===== src/rtl/walk_pkg.sv =====
// Shared types and helpers for the multi-channel walk request arbiter.
// Holds the arbiter FSM encoding, the channel-index width helper and the round-robin picker.
package walk_pkg;

    typedef enum logic [1:0] {IDLE, PRESENT, GAP} walkState_e;

    localparam int unsigned MAX_CH   = 32;
    localparam int unsigned MAX_CH_W = 5;

    typedef struct packed {
        logic                found;
        logic [MAX_CH_W-1:0] idx;
    } rrPick_t;

    function automatic int unsigned chWidth(input int unsigned n);
        return (n > 1) ? $clog2(n) : 1;
    endfunction

    // First set bit of mask at or after start, wrapping within numCh channels.
    function automatic rrPick_t rrPick(input logic [MAX_CH-1:0] mask,
                                       input int unsigned numCh,
                                       input int unsigned start);
        rrPick_t     r;
        int unsigned j;
        r = '0;
        for (int unsigned k = 0; k < MAX_CH; k++) begin
            if (k < numCh) begin
                j = start + k;
                if (j >= numCh) j = j - numCh;
                if (!r.found && mask[j[MAX_CH_W-1:0]]) begin
                    r.found = 1'b1;
                    r.idx   = j[MAX_CH_W-1:0];
                end
            end
        end
        return r;
    endfunction

endpackage


===== src/rtl/walk_debounce.sv =====
// Per-button synchroniser and debouncer: one registered accept pulse per qualified press.
// Sync flops and hold flag come out of reset set, so a button held through reset must be released first.
module walk_debounce #(
    parameter int unsigned DEBOUNCE_CYCLES = 16
) (
    input  logic clk,
    input  logic sys_reset_n,
    input  logic btn_async,
    output logic accept_pulse
);

    localparam int unsigned CNT_W = $clog2(DEBOUNCE_CYCLES + 1);

    logic             metaQ, syncedQ, heldQ, acceptQ;
    logic [CNT_W-1:0] countQ;

    always_ff @(posedge clk or negedge sys_reset_n) begin
        if (!sys_reset_n) begin
            metaQ   <= 1'b1;
            syncedQ <= 1'b1;
            heldQ   <= 1'b1;
            acceptQ <= 1'b0;
            countQ  <= '0;
        end else begin
            metaQ   <= btn_async;
            syncedQ <= metaQ;
            acceptQ <= 1'b0;
            if (!syncedQ) begin
                countQ <= '0;
                heldQ  <= 1'b0;
            end else if (!heldQ) begin
                if (countQ == CNT_W'(DEBOUNCE_CYCLES - 1)) begin
                    acceptQ <= 1'b1;
                    heldQ   <= 1'b1;
                end
                countQ <= countQ + 1'b1;
            end
        end
    end

    assign accept_pulse = acceptQ;

endmodule


===== src/rtl/walk_request_arbiter.sv =====
// Debounced multi-crosswalk request latch with ageing and urgent-first round-robin presentation
// to the traffic controller over a valid/ack handshake.
module walk_request_arbiter
    import walk_pkg::*;
#(
    parameter int unsigned NUM_CH          = 4,
    parameter int unsigned DEBOUNCE_CYCLES = 16,
    parameter int unsigned WAIT_W          = 16,
    parameter int unsigned MAX_WAIT        = 1000,
    localparam int unsigned CH_W           = chWidth(NUM_CH)
) (
    input  logic              clk,
    input  logic              sys_reset_n,
    input  logic [NUM_CH-1:0] walk_btn,
    input  logic [NUM_CH-1:0] walk_clear,
    input  logic              req_ack,
    output logic [NUM_CH-1:0] walk_status,
    output logic              req_valid,
    output logic [CH_W-1:0]   req_ch,
    output logic              req_urgent,
    output logic [WAIT_W-1:0] req_age
);

    logic [NUM_CH-1:0] accept, clearVec, urgent, candidates, pool, statusQ, statusD;
    logic [WAIT_W-1:0] ageQ [NUM_CH];
    walkState_e        stateQ, stateD;
    logic              reqValidQ, reqValidD, reqUrgentQ, reqUrgentD;
    logic [CH_W-1:0]   reqChQ, reqChD, lastServedQ, lastServedD, startIdx;
    rrPick_t           pick;

    for (genvar g = 0; g < NUM_CH; g++) begin : gen_debounce
        walk_debounce #(
            .DEBOUNCE_CYCLES(DEBOUNCE_CYCLES)
        ) u_debounce (
            .clk         (clk),
            .sys_reset_n (sys_reset_n),
            .btn_async   (walk_btn[g]),
            .accept_pulse(accept[g])
        );
    end

    always_comb begin
        for (int i = 0; i < NUM_CH; i++) begin
            clearVec[i] = walk_clear[i] | (req_ack & reqValidQ & (reqChQ == CH_W'(i)));
            urgent[i]   = statusQ[i] & (ageQ[i] >= WAIT_W'(MAX_WAIT));
        end
    end

    // Clear wins over a same-cycle accept.
    assign statusD    = (statusQ | accept) & ~clearVec;
    assign candidates = statusQ & ~walk_clear;
    assign pool       = (|(candidates & urgent)) ? (candidates & urgent) : candidates;
    assign startIdx   = (lastServedQ == CH_W'(NUM_CH - 1)) ? '0 : lastServedQ + 1'b1;
    assign pick       = rrPick(MAX_CH'(pool), NUM_CH, 32'(startIdx));

    always_ff @(posedge clk or negedge sys_reset_n) begin
        if (!sys_reset_n) begin
            statusQ <= '0;
            for (int i = 0; i < NUM_CH; i++) ageQ[i] <= '0;
        end else begin
            statusQ <= statusD;
            for (int i = 0; i < NUM_CH; i++) begin
                if (clearVec[i] || !statusQ[i]) begin
                    ageQ[i] <= '0;
                end else if (ageQ[i] != '1) begin
                    ageQ[i] <= ageQ[i] + 1'b1;
                end
            end
        end
    end

    always_comb begin
        stateD      = stateQ;
        reqValidD   = reqValidQ;
        reqChD      = reqChQ;
        reqUrgentD  = reqUrgentQ;
        lastServedD = lastServedQ;
        unique case (stateQ)
            IDLE: begin
                if (pick.found) begin
                    reqChD     = CH_W'(pick.idx);
                    reqUrgentD = urgent[reqChD];
                    reqValidD  = 1'b1;
                    stateD     = PRESENT;
                end
            end
            PRESENT: begin
                if (req_ack) begin
                    lastServedD = reqChQ;
                    reqValidD   = 1'b0;
                    stateD      = GAP;
                end else if (walk_clear[reqChQ]) begin
                    reqValidD = 1'b0;
                    stateD    = GAP;
                end
            end
            GAP:     stateD = IDLE;
            default: stateD = IDLE;
        endcase
    end

    always_ff @(posedge clk or negedge sys_reset_n) begin
        if (!sys_reset_n) begin
            stateQ      <= IDLE;
            reqValidQ   <= 1'b0;
            reqChQ      <= '0;
            reqUrgentQ  <= 1'b0;
            lastServedQ <= CH_W'(NUM_CH - 1);
        end else begin
            stateQ      <= stateD;
            reqValidQ   <= reqValidD;
            reqChQ      <= reqChD;
            reqUrgentQ  <= reqUrgentD;
            lastServedQ <= lastServedD;
        end
    end

    assign walk_status = statusQ;
    assign req_valid   = reqValidQ;
    assign req_ch      = reqChQ;
    assign req_urgent  = reqUrgentQ;
    assign req_age     = ageQ[reqChQ];

endmodule


===== config.mk =====
export PLATFORM = asap7
export DESIGN_NAME = walk_request_arbiter
export DESIGN_NICKNAME = d
export VERILOG_FILES = /design/src/rtl/walk_pkg.sv /design/src/rtl/walk_debounce.sv /design/src/rtl/walk_request_arbiter.sv
export SDC_FILE = /design/constraint.sdc
export NUM_CORES = 1
export LEC_CHECK = 0
export BUFFER_PORTS_ARGS = -buffer_cell BUFx2_ASAP7_75t_R
export CORE_MARGIN = 1.5
export CORE_UTILIZATION = 55
export CORNER = BC
export CTS_CLUSTER_DIAMETER = 25
export CTS_CLUSTER_SIZE = 30
export DETAILED_ROUTE_END_ITERATION = 16
export GPL_TIMING_DRIVEN = 1
export PLACE_DENSITY = 0.78
export SYNTH_ARGS = -nofsm -noshare
export SYNTH_HDL_FRONTEND = slang
export SYNTH_SLANG_ARGS = --single-unit

===== constraint.sdc =====
# times in ps, capacitances in fF
create_clock -name clk -period 251 [get_ports clk]
set_input_delay 0 -clock clk [delete_from_list [all_inputs] [get_ports clk]]
set_output_delay 0 -clock clk [all_outputs]
set_load 1 [all_outputs]

==> Implementation_results.wiki, run 1 <==
{| class="wikitable"
! Metric !! Value
|-
| Num Clock Sinks || 112
|-
| Static leakage || 66.5 nW
|-
| Inserted Clock Buffers || 9
|-
| Count of cells along the worst register-to-register path || 8
|-
| Peak fanout along the critical path || 4
|-
| Netlist area before placement || 92.3 um2
|-
| Count of H-tree levels built during CTS || 3
|-
| Pin count of the biggest net entering global routing || 53
|-
| Width of the die || 16.0 um
|-
| Placed wire-length estimate || 1.40 mm
|-
| Capture point of the worst path || req_urgent$_DFFE_PN0P_
|-
| Instance count of the mapped netlist || 638
|-
| Die Span Y || 16.0 um
|-
| Maximum vdd ir drop || 3.55 mV
|-
| Final routed DRC violation total || 0
|-
| Worst clock skew || 5.26 ps
|-
| Clock latency on the worst-skew pair || 52 ps
|-
| Slowest cell on the critical path || DFFASRHQNx1_ASAP7_75t_R
|-
| Final setup fails || 1
|-
| Final worst path period share || 103%
|-
| Post-layout worst setup margin || -7.54 ps
|-
| Std cell rows || 47
|-
| Total global routing track utilization || 9.21%
|-
| Pwr/cell area || 9380 mW/mm2
|-
| Yosys synthesis warning count || 1
|-
| Internal reg-to-reg setup slack || -8 ps
|-
| Post-route ant nets || 0
|-
| Worst hold path type || in -> reg
|-
| Cell at the root of the clock tree || BUFx4_ASAP7_75t_R
|-
| Most frequent cells in the layout || DFFASRHQNx1_ASAP7_75t_R, TIEHIx1_ASAP7_75t_R, BUFx3_ASAP7_75t_R
|-
| Worst Path Class, Setup || reg -> reg
|-
| Actual transition at the worst max-transition pin || 118 ps
|-
| Routability Congestion || 0.584
|-
| Startpoint of the lowest-slack register-to-register path || ageQ[6]$_DFFE_PN0P_
|-
| Final hold violation count || 0
|-
| Maximum clock path buffer count || 2
|-
| Final Critical Period || 259 ps
|-
| First-pass GRT wire length || 3.03 mm
|-
| Vias in the first global route || 6308
|-
| Count of input and output buffers || 34
|-
| Number of optimization iterations in the first detailed-route pass || 4
|-
| CP startpoint || ageQ[6]$_DFFE_PN0P_
|-
| Overall die area || 255 um2
|-
| Critical path endpoint category || flip-flop
|-
| Final Instance Area || 115 um2
|-
| Data arrival time of the critical path || 305 ps
|-
| Critical path data required time || 298 ps
|-
| Clock transition at path regs || 26 ps
|-
| Maximum achievable frequency || 3.87 GHz
|-
| Share of post-route cells with drive strength above 1 || 39.0%
|-
| Effective utilization at floorplan || 56.4%
|-
| WL final || 1.88 mm
|-
| Synth-to-Final Area Change || 24.4%
|-
| Kind of start point of the critical path || flip-flop
|-
| Via count || 6974
|-
| Power Total || 1.08 mW
|-
| Critical Path, Cell by Cell || OR4x1 > OA211x2 > OA22x2 > AO22x2 > AO32x1 > AO221x1 > AO221x1 > OA211x2
|-
| First-iteration detailed-routing DRC count || 170
|-
| Status || finished with violations
|-
| Portion of the post-synthesis area used by sequential elements || 46.0%
|-
| Diode count || 0
|-
| Number of top-level design ports || 35
|-
| Violated checks || setup timing
|-
| Count of different cell masters after synthesis || 37
|-
| Total of max-cap violations || 0
|-
| Crit-path max cell delay || 46 ps
|-
| Post-DR vias/cell || 6.88
|-
| NumNets Final || 925
|-
| Flop and latch count out of synthesis || 112
|-
| End of the worst register-to-register path || req_urgent$_DFFE_PN0P_
|-
| CTS tree || built
|-
| RSZ-0062 raised after global routing || true
|-
| Area of the core || 164 um2
|-
| Max-slew violations || 0
|-
| Normalized max-slew margin || 63.2%
|-
| Average wire per cell in the routed design || 1.86 um
|-
| Total congestion overflow after global routing || 0
|-
| Mean instance size in the synthesized netlist || 0.145 um2
|-
| Area after detailed placement || 108 um2
|}
[worst min path at each step]
| stage | end | from | cells past startpoint |
|---|---|---|---|
| 5_1_grt | gen_debounce[2].u_debounce.metaQ$_DFF_PN1_ | walk_btn[2] | 6 |
| 6_report | gen_debounce[2].u_debounce.metaQ$_DFF_PN1_ | walk_btn[2] | 6 |
| 3_5_place_dp | gen_debounce[0].u_debounce.metaQ$_DFF_PN1_ | walk_btn[0] | 1 |
| 2_1_floorplan | gen_debounce[0].u_debounce.heldQ$_DFF_PN1_ | sys_reset_n | 0 |
| 4_1_cts | gen_debounce[0].u_debounce.countQ[2]$_DFFE_PN0P_ | sys_reset_n | 5 |
| 3_3_place_gp | gen_debounce[0].u_debounce.metaQ$_DFF_PN1_ | walk_btn[0] | 1 |
[cells by family (layout without fill, tap and decap cells)]
family          after synthesis  count (layout)  synth area share (%)
simple gates                268             268                  26.5
other cells                   1             112                0.0474
flops                       112             112                  46.0
xor+xnor                     28              28                  4.88
buf+inv                      88             258                  5.10
compound gates              141             141                  17.5
[per-layer routing]
metal	routed length, um	global-route usage [%]	vias to the layer above
M1	-	-	2620
M2	693	22.1	3842
M3	956	19.1	477
M4	196	1.78	35
M5	35	1.89	0
M6	0	0	0
M7	0	0	-
[state kept, by name, indices dropped and copies added, names as in the netlist]
name	cells
gen_debounce.u_debounce.syncedQ	4
ageQ	64
gen_debounce.u_debounce.heldQ	4
walk_status	4
gen_debounce.u_debounce.accept_pulse	4
req_urgent	1
req_ch	2
req_valid	1
gen_debounce.u_debounce.countQ	20
lastServedQ	2
stateQ	2
gen_debounce.u_debounce.metaQ	4
[through the flow]
| stage | hold WS (ps) | TNS [ps] | cells | util (%) | worst slack, ps |
|---|---|---|---|---|---|
| floorplan | -25.8 | -64.3 | 749 | - | -16.0 |
| global placement | 1.09 | -2.09 | 940 | 66.1 | -2.09 |
| detailed placement | 1.14 | -3.61 | 940 | 66.1 | -3.61 |
| CTS | 1.28 | -6.99 | 1005 | 69.6 | -6.99 |
| global route | 0.357 | -19.7 | 1013 | 70.1 | -13.6 |
| finish | 3.02 | -7.54 | 1013 | 70.1 | -7.54 |
[cell usage after synthesis (all sizes together)]
cell	n	area [um2]
OR2	40	3.50
OR4	12	1.22
AO211	3	0.700
OR5	11	1.30
OA211	30	3.50
NOR3	3	0.612
AND3	41	3.59
AO32	2	0.233
BUF	24	1.91
XNOR2	19	3.05
OAI21	30	3.50
OA221	2	0.467
TIEHI	1	0.0437
AO22	1	0.146
AO31	1	0.233
INV	64	2.80
AO221	2	0.292
AND2	33	2.89
NAND2	53	4.64
AOI21	9	1.05
OAI22	1	0.146
OA22	1	0.146
AO21	37	3.25
AND4	9	0.919
OR3	41	3.62
NOR2	25	2.19
XOR2	9	1.46
AOI211	3	0.525
OA21	19	1.94
DFFASRHQN	112	42.5
[repair_timing]
| action | CTS | global route |
|---|---|---|
| endpoints found under the setup margin | 5 | 18 |
| setup buffers | 3 | 7 |
| hold buffers | 46 | 1 |
| pin swaps | 3 | 17 |
| hold endpoints to repair | 39 | 1 |
| gates resized for setup | 0 | 6 |
[critical path: cells and delay by family, from the launching register on]
kind	cells	cell delay, ps
AOI/OAI and AO/OA	7	171
DFF	1	46
and+or+nand+nor	1	37
[power by group]
| part | internal [mW] | switching, mW | leakage (nW) |
|---|---|---|---|
| registers | 0.416 | 0.0213 | 11.5 |
| logic | 0.107 | 0.147 | 53.6 |
| clock network | 0.137 | 0.248 | 1.47 |
| total | 0.660 | 0.417 | 66.5 |
[cell type report]
class                   instances  area (um2)
flip-flops and latches        112        42.5
fillers                       835        49.0
clock inverters                 6        1.05
well taps                      94        2.74
clock buffers                  10        1.15
repair buffers                178        14.6
tie cells                     112        4.90
multi-input cells             437        45.1
inverters                      64        2.80
Note: power is estimated with default switching activity, not from simulation.
==> run 2, diff against run 1 <==
- PLACE_DENSITY: 0.78 -> 0.83
==> run 2 against run 1 <==
Against the previous run:
- the flow still finishes with violations (setup timing)
- sequential share of layout area fell by 0.17 points
- design area grew 0.46%
- clock power fell by 8.3%
- routed wire length rose by 2.0%
- largest cell class unchanged
- maximum frequency shrank 0.47%
- global-route usage increased by 0.18 points
- register-to-register slack about the same
- cell count grew 1.1%
==> Implementation_results.wiki, run 2 (synthesis results as in run 1) <==
{| class="wikitable"
! Metric !! Value
|-
| Average wire per cell in the routed design || 1.88 um
|-
| Width of the die || 16.0 um
|-
| Maximum clock path buffer count || 2
|-
| Share of post-route cells with drive strength above 1 || 39.7%
|-
| Final hold violation count || 0
|-
| Critical path data required time || 297 ps
|-
| Clock transition at path regs || 24 ps
|-
| Pwr/cell area || 9070 mW/mm2
|-
| Final worst path period share || 103%
|-
| First-iteration detailed-routing DRC count || 196
|-
| Maximum achievable frequency || 3.85 GHz
|-
| Die Span Y || 16.0 um
|-
| Area of the core || 164 um2
|-
| Total global routing track utilization || 9.39%
|-
| Total negative setup slack || -11.9 ps
|-
| Critical path endpoint category || flip-flop
|-
| Area after detailed placement || 108 um2
|-
| Final Instance Area || 115 um2
|-
| Clock latency on the worst-skew pair || 52 ps
|-
| RSZ-0062 raised after global routing || true
|-
| Inserted Clock Buffers || 9
|-
| Worst hold path type || in -> reg
|-
| Largest registers ranked by flip-flop count || ageQ: 64 flops, gen_debounce.u_debounce.countQ: 20 flops
|-
| Post-layout worst setup margin || -8.75 ps
|-
| Maximum vdd ir drop || 3.47 mV
|-
| Reg with most FFs || ageQ
|-
| Peak fanout along the critical path || 4
|-
| Largest register FFs || 64
|-
| Vias in the first global route || 6507
|-
| Via count || 7176
|-
| CTS tree || built
|-
| Routability Congestion || 0.591
|-
| NumNets Final || 937
|-
| Count of H-tree levels built during CTS || 3
|-
| WL final || 1.92 mm
|-
| First-pass GRT wire length || 3.10 mm
|-
| Number of optimization iterations in the first detailed-route pass || 4
|-
| Num Clock Sinks || 112
|-
| Most frequent cells in the layout || DFFASRHQNx1_ASAP7_75t_R, TIEHIx1_ASAP7_75t_R, BUFx3_ASAP7_75t_R
|-
| Placed wire-length estimate || 1.43 mm
|-
| Overall die area || 255 um2
|-
| Total of max-cap violations || 0
|-
| Hold Slack || 2.71 ps
|-
| Non-filler cells, final || 1024
|-
| Worst Path Class, Setup || reg -> reg
|-
| Count of input and output buffers || 34
|-
| Final setup fails || 4
|-
| Final routed DRC violation total || 0
|-
| Post-DR vias/cell || 7.01
|-
| Diode count || 0
|-
| Number of top-level design ports || 35
|-
| Violated checks || setup timing
|-
| Final Critical Period || 260 ps
|-
| Total congestion overflow after global routing || 0
|-
| Status || finished with violations
|-
| Power Total || 1.05 mW
|-
| Static leakage || 68.5 nW
|-
| Effective utilization at floorplan || 56.4%
|-
| Normalized max-slew margin || 57.3%
|-
| Pin count of the biggest net entering global routing || 51
|-
| Worst clock skew || 4.91 ps
|-
| Cell at the root of the clock tree || BUFx4_ASAP7_75t_R
|-
| Max-slew violations || 0
|-
| Std cell rows || 47
|-
| Kind of start point of the critical path || flip-flop
|-
| Actual transition at the worst max-transition pin || 137 ps
|-
| Synth-to-Final Area Change || 25.0%
|-
| Data arrival time of the critical path || 306 ps
|-
| Post-route ant nets || 0
|-
| Dpl cells || 942
|}
[run 2: area by class of cell]
cell class	instances	area (um2)
Clock buffer	10	1.09
Clock inverter	5	0.496
Fill cell	780	48.4
Inverter	64	2.80
Multi-Input combinational cell	437	45.1
Sequential cell	112	42.5
Tap cell	94	2.74
Tie cell	112	4.90
Timing Repair Buffer	190	15.7
[run 2: final timing paths]
check,from,to,slack [ps],cells after the start
worst max-delay path,ageQ[6]$_DFFE_PN0P_,req_urgent$_DFFE_PN0P_,-9,8
worst min-delay path,walk_clear[3],walk_status[3]$_DFF_PN0_,3,5
worst max register to register,ageQ[6]$_DFFE_PN0P_,req_urgent$_DFFE_PN0P_,-9,8
worst min register to register,gen_debounce[1].u_debounce.metaQ$_DFF_PN1_,gen_debounce[1].u_debounce.syncedQ$_DFF_PN1_,30,1
max in group asynchronous,sys_reset_n,gen_debounce[2].u_debounce.heldQ$_DFF_PN1_,175,6
min in group asynchronous,sys_reset_n,gen_debounce[0].u_debounce.accept_pulse$_DFF_PN0_,9,6
[run 2: routing by layer]
metal,vias up,track usage (%),wire length (um)
M2,3913,21.5,645
M5,0,2.62,47
M4,55,2.18,244
M6,0,0,0
M7,-,0,0
M3,567,19.5,982
M1,2641,-,-
[run 2: per-stage QoR]
stage	setup WS, ps	util [%]
after floorplan	-16.0	-
after global placement	-1.45	66.2
after global routing	-14.0	70.4
after detailed placement	-4.59	66.2
final	-8.75	70.4
after CTS	-7.66	69.6
[run 2: where the power goes]
part	internal [mW]	leakage (nW)	switching [mW]
combinational	0.107	55.8	0.148
sequential	0.416	11.5	0.0217
clock	0.121	1.23	0.233
[run 2: timing repair]
action	in CTS	in global routing
setup endpoints to repair	6	24
hold buffers	45	0
setup buffers	8	14
pin swaps	10	23
gates resized for setup	0	5
endpoints found under the hold margin	38	0
[run 2: worst max-delay path: stages, from the launching register on]
cell	delay, ps
DFFASRHQNx1_ASAP7_75t_R	47
OR4x1_ASAP7_75t_R	36
OA211x2_ASAP7_75t_R	30
OA22x2_ASAP7_75t_R	20
AO22x2_ASAP7_75t_R	22
AO32x1_ASAP7_75t_R	26
AO221x1_ASAP7_75t_R	26
AO221x1_ASAP7_75t_R	22
OA211x2_ASAP7_75t_R	25
==> run 3, diff against run 2 <==
- TNS_END_PERCENT: not set -> 10
==> run 3 against run 2 <==
Against the previous run:
- highest routed layer unchanged
- design area is 0.27% higher
- global-route usage is 0.13 points higher
- sequential share of layout area decreased by 0.098 points
- hold slack worse by 0.93 ps
- first-iteration DRC count unchanged
- sequential cell count did not move
- non-clock buffer count decreased by 7
- clock skew up 0.55 ps
- the run still ends with setup timing unresolved
- clock power rose by 13%
- register-to-register slack barely moved
==> Implementation_results.wiki, run 3 (synthesis results as in run 1) <==
{| class="wikitable"
! Metric !! Value
|-
| Most frequent cells in the layout || DFFASRHQNx1_ASAP7_75t_R, TIEHIx1_ASAP7_75t_R, BUFx3_ASAP7_75t_R
|-
| Area of the core || 164 um2
|-
| Final Critical Period || 258 ps
|-
| Maximum clock path buffer count || 2
|-
| Post-layout worst setup margin || -7.48 ps
|-
| Pwr/cell area || 9480 mW/mm2
|-
| Pin count of the biggest net entering global routing || 49
|-
| First-iteration detailed-routing DRC count || 196
|-
| Kind of start point of the critical path || flip-flop
|-
| Worst clock skew || 5.46 ps
|-
| Vias in the first global route || 6524
|-
| Num Clock Sinks || 112
|-
| CTS tree || built
|-
| Layer with the highest usage after global routing || M3
|-
| Filler cells || 761
|-
| RSZ-0062 raised after global routing || true
|-
| Overall die area || 255 um2
|-
| Average wire per cell in the routed design || 1.89 um
|-
| Total congestion overflow after global routing || 0
|-
| Post-route ant nets || 0
|-
| Post-placement setup slack || -5.05 ps
|-
| NumNets Final || 930
|-
| Critical path data required time || 299 ps
|-
| Share of post-route cells with drive strength above 1 || 39.4%
|-
| Worst Path Class, Setup || reg -> reg
|-
| Violated checks || setup timing
|-
| Largest registers ranked by flip-flop count || ageQ: 64 flops, gen_debounce.u_debounce.countQ: 20 flops
|-
| Count of H-tree levels built during CTS || 3
|-
| Width of the die || 16.0 um
|-
| Non-filler cells, final || 1018
|-
| Launch point of the worst hold path || walk_btn[2]
|-
| Die Span Y || 16.0 um
|-
| Synth-to-Final Area Change || 25.3%
|-
| Routability Congestion || 0.596
|-
| Final Instance Area || 116 um2
|-
| Area after detailed placement || 109 um2
|-
| M4 track demand over resource in global routing || 2.15%
|-
| Clock transition at path regs || 28 ps
|-
| GR Util M3 || 21.3%
|-
| Clock latency on the worst-skew pair || 54 ps
|-
| Number of optimization iterations in the first detailed-route pass || 4
|-
| Peak fanout along the critical path || 5
|-
| WL final || 1.92 mm
|-
| Inserted Clock Buffers || 9
|-
| Data arrival time of the critical path || 307 ps
|-
| Final hold violation count || 0
|-
| Count of input and output buffers || 34
|-
| Largest register FFs || 64
|-
| Status || finished with violations
|-
| Worst hold path type || in -> reg
|-
| Post-DR vias/cell || 6.82
|-
| Startpoint of the lowest-slack register-to-register path || ageQ[54]$_DFFE_PN0P_
|-
| Std cell rows || 47
|-
| Cell at the root of the clock tree || BUFx4_ASAP7_75t_R
|-
| Critical path endpoint category || flip-flop
|-
| Via count || 6943
|-
| Final setup fails || 2
|-
| Total global routing track utilization || 9.53%
|-
| CP startpoint || ageQ[54]$_DFFE_PN0P_
|-
| Maximum vdd ir drop || 4.86 mV
|-
| Number of top-level design ports || 35
|-
| First-pass GRT wire length || 3.14 mm
|-
| Effective utilization at floorplan || 56.4%
|-
| Maximum achievable frequency || 3.87 GHz
|-
| Placed wire-length estimate || 1.44 mm
|-
| Final routed DRC violation total || 0
|-
| Max-slew violations || 0
|-
| Power Total || 1.10 mW
|-
| Actual transition at the worst max-transition pin || 114 ps
|-
| Final worst path period share || 103%
|-
| Diode count || 0
|-
| Static leakage || 67.2 nW
|-
| Reg with most FFs || ageQ
|-
| M2 demand-to-capacity share in global routing || 20.7%
|-
| Dpl cells || 950
|-
| Normalized max-slew margin || 64.3%
|-
| Total of max-cap violations || 0
|}
==> run 3: changes by cell type in the layout (fill, tap and decap cells not counted), sizes merged <==
cell / before / now
BUF: 200 / 193
CKINVDC: 0 / 4
INV: 69 / 66
==> run 3: metrics by stage <==
step / util [%] / hold WS, ps / setup TNS [ps]
global placement: 66.6 / 1.05 / -1.28
finish: 70.6 / 1.79 / -7.78
floorplan: - / -25.8 / -83.4
CTS: 70.5 / 0.127 / -6.36
global route: 70.6 / 0.385 / -20.7
detailed placement: 66.6 / 1.13 / -8.20
==> run 3: per-layer routing <==
metal / routed length (um) / share of wire, %
M7: 0 / 0
M6: 0 / 0
M5: 46 / 2.4
M4: 192 / 10
M3: 1060 / 55
M2: 626 / 33
==> run 3: final timing paths <==
path / endpoint / slack, ps / cells after the start
setup / recovery: req_urgent$_DFFE_PN0P_ / -7 / 8
hold / removal: gen_debounce[2].u_debounce.metaQ$_DFF_PN1_ / 2 / 6
setup reg to reg: req_urgent$_DFFE_PN0P_ / -7 / 8
hold reg to reg: gen_debounce[2].u_debounce.syncedQ$_DFF_PN1_ / 32 / 1
max in group asynchronous: gen_debounce[2].u_debounce.syncedQ$_DFF_PN1_ / 156 / 8
min in group asynchronous: gen_debounce[2].u_debounce.heldQ$_DFF_PN1_ / 12 / 7
==> run 3: critical path, stage by stage (launching register included) <==
cell                     delay (ps)
DFFASRHQNx1_ASAP7_75t_R          47
OR3x1_ASAP7_75t_R                27
OA211x2_ASAP7_75t_R              32
OA221x2_ASAP7_75t_R              33
OR2x2_ASAP7_75t_R                17
AO32x1_ASAP7_75t_R               24
AO221x1_ASAP7_75t_R              26
AO221x1_ASAP7_75t_R              23
OA211x2_ASAP7_75t_R              26
==> run 3: area by class of cell <==
class	instances	area, um2	share of cell area, %
clock buffers	10	1.15	0.996
well taps	94	2.74	2.37
multi-input cells	437	45.1	39.0
clock inverters	6	1.53	1.32
repair buffers	183	14.9	12.9
flip-flops and latches	112	42.5	36.7
tie cells	112	4.90	4.24
inverters	64	2.80	2.42
==> run 3: where the power goes <==
group          switching [mW]  internal (mW)
registers              0.0222          0.416
logic                   0.148          0.109
clock network           0.259          0.141
==> run 3: repair_timing <==
item / 4_1_cts / 5_1_grt
gates resized for setup: 1 / 2
pin swaps: 5 / 11
setup buffers: 3 / 1
hold endpoints to repair: 126 / 0
setup endpoints to repair: 3 / 12
hold buffers: 48 / 0
gates cloned: 0 / 0
